--- src/rtl/alu_csr_regfile.sv ---
// CSR register file for the APB ALU: operand/CTRL registers, FIFO_IN push, RESULT pop.
// Optional interrupt logic is built when CSR_IRQ_EN is defined.
module alu_csr_regfile #(
  parameter int APB_BUS_SIZE   = 32,
  parameter int ADDR_WIDTH     = 4,
  parameter int DATA_SIZE      = 16,
  parameter int NUM_OPERANDS   = 2,
  parameter int ID_SIZE        = 8,
  parameter int OPERATION_SIZE = 2,
  parameter int FIFO_OUT_WIDTH = 25,
  parameter int CNT_WIDTH      = 8
) (
  input  logic                      clk,
  input  logic                      rst_n,
  input  logic                      wr_en,
  input  logic [ADDR_WIDTH-1:0]     wr_addr,
  input  logic [APB_BUS_SIZE-1:0]   wdata,
  input  logic                      rd_en,
  input  logic [ADDR_WIDTH-1:0]     rd_addr,
  output logic [APB_BUS_SIZE-1:0]   rdata,
  output logic                      cmd_valid,
  input  logic                      cmd_ready,
  output logic [NUM_OPERANDS*DATA_SIZE+ID_SIZE+OPERATION_SIZE-1:0] csr_data,
  input  logic                      fifo_in_full,
  input  logic                      fifo_out_empty,
  output logic                      fifo_out_rd,
  input  logic [FIFO_OUT_WIDTH-1:0] fifo_out_data,
  output logic                      irq
);

  localparam logic [ADDR_WIDTH-1:0] A_CTRL   = ADDR_WIDTH'(0);
  localparam logic [ADDR_WIDTH-1:0] A_STATUS = ADDR_WIDTH'(1);
  localparam logic [ADDR_WIDTH-1:0] A_RESULT = ADDR_WIDTH'(2);
  localparam logic [ADDR_WIDTH-1:0] A_IRQ    = ADDR_WIDTH'(3);
  localparam int HDR = ID_SIZE + OPERATION_SIZE;

  typedef enum logic {IDLE, PUSH} state_t;

  state_t                      state_q;
  logic                        start_q;
  logic [OPERATION_SIZE-1:0]   op_q;
  logic [ID_SIZE-1:0]          id_q;
  logic                        auto_id_q;
  logic [CNT_WIDTH-1:0]        cmd_count_q;
  logic [CNT_WIDTH-1:0]        res_count_q;
  logic [DATA_SIZE-1:0]        data_q [NUM_OPERANDS];
  logic [FIFO_OUT_WIDTH-1:0]   result_q;
  logic                        result_valid_q;
  logic                        err_busy_q;
  logic [1:0]                  irq_mask;

  logic                        ctrl_wr;
  logic                        data_wr;
  logic                        busy_wr;
  logic                        err_clr;
  logic                        handshake;
  logic                        res_rd;
  logic [APB_BUS_SIZE-1:0]     ctrl_word;
  logic [APB_BUS_SIZE-1:0]     status_word;
  logic [APB_BUS_SIZE-1:0]     rd_mux;
  logic                        unused_wdata;

  assign unused_wdata = ^wdata;

  // Write/read strobes and busy-write detection
  always_comb begin
    ctrl_wr = wr_en && (wr_addr == A_CTRL);
    data_wr = 1'b0;
    for (int k = 0; k < NUM_OPERANDS; k++) begin
      if (wr_en && (wr_addr == ADDR_WIDTH'(4 + k))) data_wr = 1'b1;
    end
    busy_wr   = (state_q == PUSH) && (ctrl_wr || data_wr);
    err_clr   = wr_en && (wr_addr == A_STATUS) && wdata[4];
    handshake = cmd_valid && cmd_ready;
    res_rd    = rd_en && (rd_addr == A_RESULT);
  end

  // Packed command: operands high, then id, then opcode
  always_comb begin
    csr_data = '0;
    csr_data[OPERATION_SIZE-1:0] = op_q;
    csr_data[OPERATION_SIZE +: ID_SIZE] = id_q;
    for (int k = 0; k < NUM_OPERANDS; k++) begin
      csr_data[HDR + k*DATA_SIZE +: DATA_SIZE] = data_q[k];
    end
  end

  // Push FSM with CTRL fields and command counter
  always_ff @(posedge clk) begin
    if (!rst_n) begin
      state_q     <= IDLE;
      cmd_valid   <= 1'b0;
      start_q     <= 1'b0;
      op_q        <= '0;
      id_q        <= '0;
      auto_id_q   <= 1'b0;
      cmd_count_q <= '0;
    end else begin
      unique case (state_q)
        IDLE: begin
          if (ctrl_wr) begin
            op_q      <= wdata[1 +: OPERATION_SIZE];
            id_q      <= wdata[8 +: ID_SIZE];
            auto_id_q <= wdata[16];
            if (wdata[0]) begin
              start_q   <= 1'b1;
              cmd_valid <= 1'b1;
              state_q   <= PUSH;
            end
          end
        end
        PUSH: begin
          if (handshake) begin
            start_q     <= 1'b0;
            cmd_valid   <= 1'b0;
            cmd_count_q <= cmd_count_q + CNT_WIDTH'(1);
            if (auto_id_q) id_q <= id_q + ID_SIZE'(1);
            state_q     <= IDLE;
          end
        end
      endcase
    end
  end

  // Operand registers, frozen while a command is outstanding
  always_ff @(posedge clk) begin
    if (!rst_n) begin
      for (int k = 0; k < NUM_OPERANDS; k++) data_q[k] <= '0;
    end else if (state_q == IDLE) begin
      for (int k = 0; k < NUM_OPERANDS; k++) begin
        if (wr_en && (wr_addr == ADDR_WIDTH'(4 + k)))
          data_q[k] <= wdata[DATA_SIZE-1:0];
      end
    end
  end

  // Result path: one-cycle pop, capture next edge, clear on read
  always_ff @(posedge clk) begin
    if (!rst_n) begin
      fifo_out_rd    <= 1'b0;
      result_q       <= '0;
      result_valid_q <= 1'b0;
      res_count_q    <= '0;
    end else begin
      fifo_out_rd <= !result_valid_q && !fifo_out_empty && !fifo_out_rd;
      if (fifo_out_rd) begin
        result_q       <= fifo_out_data;
        result_valid_q <= 1'b1;
        res_count_q    <= res_count_q + CNT_WIDTH'(1);
      end else if (res_rd) begin
        result_valid_q <= 1'b0;
      end
    end
  end

  // Sticky busy-write error; a new set beats a clear
  always_ff @(posedge clk) begin
    if (!rst_n)        err_busy_q <= 1'b0;
    else if (busy_wr)  err_busy_q <= 1'b1;
    else if (err_clr)  err_busy_q <= 1'b0;
  end

`ifdef CSR_IRQ_EN
  // Interrupt mask and registered interrupt output
  always_ff @(posedge clk) begin
    if (!rst_n) begin
      irq_mask <= 2'b00;
      irq      <= 1'b0;
    end else begin
      if (wr_en && (wr_addr == A_IRQ)) irq_mask <= wdata[1:0];
      irq <= (result_valid_q & irq_mask[0]) | (err_busy_q & irq_mask[1]);
    end
  end
`else
  assign irq_mask = 2'b00;
  assign irq      = 1'b0;
`endif

  // Register read multiplexer
  always_comb begin
    ctrl_word = '0;
    ctrl_word[0] = start_q;
    ctrl_word[1 +: OPERATION_SIZE] = op_q;
    ctrl_word[8 +: ID_SIZE] = id_q;
    ctrl_word[16] = auto_id_q;
    status_word = '0;
    status_word[0] = fifo_out_empty;
    status_word[1] = fifo_in_full;
    status_word[2] = (state_q == PUSH);
    status_word[3] = result_valid_q;
    status_word[4] = err_busy_q;
    status_word[8 +: CNT_WIDTH] = cmd_count_q;
    status_word[16 +: CNT_WIDTH] = res_count_q;
    rd_mux = '0;
    case (rd_addr)
      A_CTRL:   rd_mux = ctrl_word;
      A_STATUS: rd_mux = status_word;
      A_RESULT: rd_mux = APB_BUS_SIZE'(result_q);
      A_IRQ:    rd_mux = APB_BUS_SIZE'(irq_mask);
      default:  rd_mux = '0;
    endcase
    for (int k = 0; k < NUM_OPERANDS; k++) begin
      if (rd_addr == ADDR_WIDTH'(4 + k)) rd_mux = APB_BUS_SIZE'(data_q[k]);
    end
  end

  // Registered read data, held until the next read
  always_ff @(posedge clk) begin
    if (!rst_n)     rdata <= '0;
    else if (rd_en) rdata <= rd_mux;
  end

endmodule

--- config.mk ---
export PLATFORM = ihp-sg13g2
export DESIGN_NAME = alu_csr_regfile
export DESIGN_NICKNAME = d
export VERILOG_FILES = /design/src/rtl/alu_csr_regfile.sv
export SDC_FILE = /design/constraint.sdc
export NUM_CORES = 1
export LEC_CHECK = 0
export ABC_AREA = 1
export BUFFER_PORTS_ARGS = -buffer_cell sg13g2_buf_2
export CAP_MARGIN = 40
export CORE_MARGIN = 18
export CORE_UTILIZATION = 49
export CTS_CLUSTER_SIZE = 7
export DETAILED_ROUTE_END_ITERATION = 10
export PLACE_DENSITY = 0.86
export SLEW_MARGIN = 25
export SYNTH_ARGS = -nofsm -noshare
export SYNTH_HDL_FRONTEND = slang
export SYNTH_SLANG_ARGS = --single-unit
export TNS_END_PERCENT = 10
--- constraint.sdc ---
create_clock -name clk -period 1.2 [get_ports clk]
set_clock_uncertainty 0.2 [all_clocks]
set_input_delay 0 -clock clk [delete_from_list [all_inputs] [get_ports clk]]
set_output_delay 0 -clock clk [all_outputs]
set_load 0.05 [all_outputs]
==> flow_summary.yaml <==
drt:
  first_pass_iters: 4
  wire_per_inst_um: 33.9
  drc: 0
  via_per_inst: 6.40
  drtIter0Drc: 816
  final_antenna_net_count: 0
  routed_wl_um: 34500
  via_count: 6518
grt:
  antenna_found_initial: 0
  grt_pass1_vias: 6168
  grtUsageTotal_pct: 13.3
  grt_start_max_net_pins: 17
  grt_pass1_wl_um: 46500
  grt_overflow_total: 0
finish:
  area_delta_synth_final_pct: 53.0
  drive_above_1_share_pct: 27.4
  num-nets-final: 1078
  fin_util_pct: 77.3
  antennaDiodeCount: 0
sta:
  max_freq_ghz: 0.701
  min_period_ns: 1.43
  fin_ws_ns: -0.227
  tightest_slew_ns: 0.244
  tns_ns: -5.99
  finalCritPeriodShare_pct: 119
  finalHoldViolCount: 5
  drv_fanout: 1
  slew_headroom_pct: 90.3
  setup_violations: 53
  rsz0062_at_grt: "yes"
  holdWs_ns: -0.0966
  slew_viol_final: 0
synthesis:
  avgSynthCellArea_um2: 16.9
  syn_area_um2: 10100
  yosys-top-cells-count: "dfrbpq_1 (114), a21oi_1 (69), inv_1 (62)"
  synthCells: 598
  synth.most_common_cell: "dfrbpq_1"
  synthDistinctLibCells: 31
  synth_area_leaders: "dfrbpq_1 (55%), a21oi_1 (6.2%), o21ai_1 (5.5%)"
  synth_flop_cell: "dfrbpq_1"
  yosys_register_bits: 114
  yosysSeqAreaShare_pct: 55.3
  yosys_warnings: 1
  yosysTopAreaCellShare_pct: 55.3
  yosysTopAreaCell: "dfrbpq_1"
worst_setup_path:
  crit_type: "reg2reg"
  setup.worst_path.start_class: "flop"
  cp.arrival_ns: 1.45
  worstPathMaxFanout: 4
  cp.required_ns: 1.22
  endpoint_kind: "flop"
die:
  nWellTaps: 0
  row_count: 37
  ios: 149
  core-area_um2: 20000
  die_area_um2: 32200
  die_x_um: 180
  die_y_um: 180
  initial_core_util_pct: 50.5
placed_design:
  gp_congestion: 0.541
  dp.final_hpwl_um: 18500
  io_buffers: 125
job:
  drv_cap: 0
power:
  power_density_nw_per_um2: 763
  power_uw: 11800
  ir_drop_uv: 10900
  power.leakage_uw: 0.451
clock_network:
  cts_buffer_depth: 3
  cts_tree: "built"
  clk_latency_ns: 0.37
  cts-htree-levels: 5
  numClockSinks: 114
  cts.clk_slew.worst_paths_ns: 0.03
  cts_root_buf: "buf_8"
  numCtsBuffers: 49
outcome:
  run_status: "complete, but fails checks"
  violations: "negative hold slack, max-fanout violations, negative setup slack"
worst_hold_path:
  hp-class: "in2reg"
[routing by layer]
metal   up-vias  wire length [um]  GRT usage [%]
Metal1     2822                 -              -
Metal2     3041             16100           34.7
Metal3      614             12800           17.1
Metal4       41              5330           3.51
Metal5        -               245          0.166
[repair_timing]
action	4_1_cts	5_1_grt
endpoints found under the hold margin	112	29
setup buffers	0	12
hold buffers	72	2
gates resized for setup	9	64
setup endpoints to repair	20	85
pin swaps	0	18
[layout make-up]
class / count / area [um2]
Fill cell: 677 / 4550
Multi-Input combinational cell: 371 / 3800
Timing Repair Buffer: 283 / 3220
Clock buffer: 49 / 1500
Inverter: 65 / 370
Sequential cell: 114 / 5610
Clock inverter: 14 / 76.2
Tie cell: 122 / 885
[cell usage in the layout (no fill, tap or decap), types with 2 or more instances in the layout]
cell           netlist  layout
inv_2                3       9
o21ai_1             61      61
dfrbpq_2             0      12
nand3_1             17      17
nand2_1             44      36
dfrbpq_1           114     102
mux2_1              28      28
nor4_1               3       3
buf_16               1      16
nor2b_2              1      17
nor2b_1             21       5
nor3_1              22      17
and2_1               4       4
buf_1               27      49
nand4_1              3       3
and3_1               3       2
nor3_2               5      10
a22oi_1             20      20
buf_4                9       5
buf_2                6     144
dlygate4sd3_1        0      72
a21oi_1             69      68
a221oi_1            11      11
nand2b_1             7       7
nand2_2              2      10
nor2_1              46      40
nor2_2               0       6
inv_1               62      70
buf_8                3      46
tiehi                1     114
tielo                1       8
[power breakdown]
group / total (uW) / internal (uW) / switching (uW)
combinational: 807 / 353 / 454
clock: 5650 / 3980 / 1660
sequential: 5340 / 5290 / 53.3
total: 11800 / 9630 / 2170
[worst max-delay path, stage by stage (launching register included)]
cell      delay (ns)
dfrbpq_2        0.21
nand3_1         0.18
nor3_2          0.20
nand2_1         0.12
xnor2_1         0.11
nand2_1         0.11
a21oi_1         0.15
[flip-flops by register name, summed over array words and instances (netlist names)]
signal / cells
data_q: 32
rdata: 25
result_q: 25
cmd_count_q: 8
id_q: 8
res_count_q: 8
op_q: 2
auto_id_q: 1
err_busy_q: 1
fifo_out_rd: 1
result_valid_q: 1
start_q: 1
state_q: 1
[path summary, 6_finish.rpt]
| check | from | end | slack [ns] | cells after the start |
|---|---|---|---|---|
| worst max-delay path | cmd_count_q[1] | cmd_count_q[6] | -0.23 | 6 |
| worst min-delay path | rd_addr[3] | rdata[9] | -0.1 | 6 |
| worst max register to register | cmd_count_q[1] | cmd_count_q[6] | -0.23 | 6 |
| worst min register to register | op_q[0] | op_q[0] | 0.10 | 2 |
[cell families after synthesis]
family / Yosys count / share of synthesized area [%]
AOI/OAI and AO/OA: 163 / 15.7
xor gates and xnor gates: 1 / 0.144
buffers and inverters: 111 / 8.48
DFF: 114 / 55.3
muxes: 28 / 5.03
other: 2 / 0.144
and+or+nand+nor: 179 / 15.2
[metrics by stage]
stage                     instances  cell area [um2]  setup slack [ns]
after floorplan                 718            11000           -0.0448
after global placement          871            12300            0.0135
after detailed placement        871            12300           -0.0239
after CTS                      1006            15100           -0.0178
after global routing           1018            15500            -0.280
final                          1018            15500            -0.227
Power figures use the tool's default switching activity.
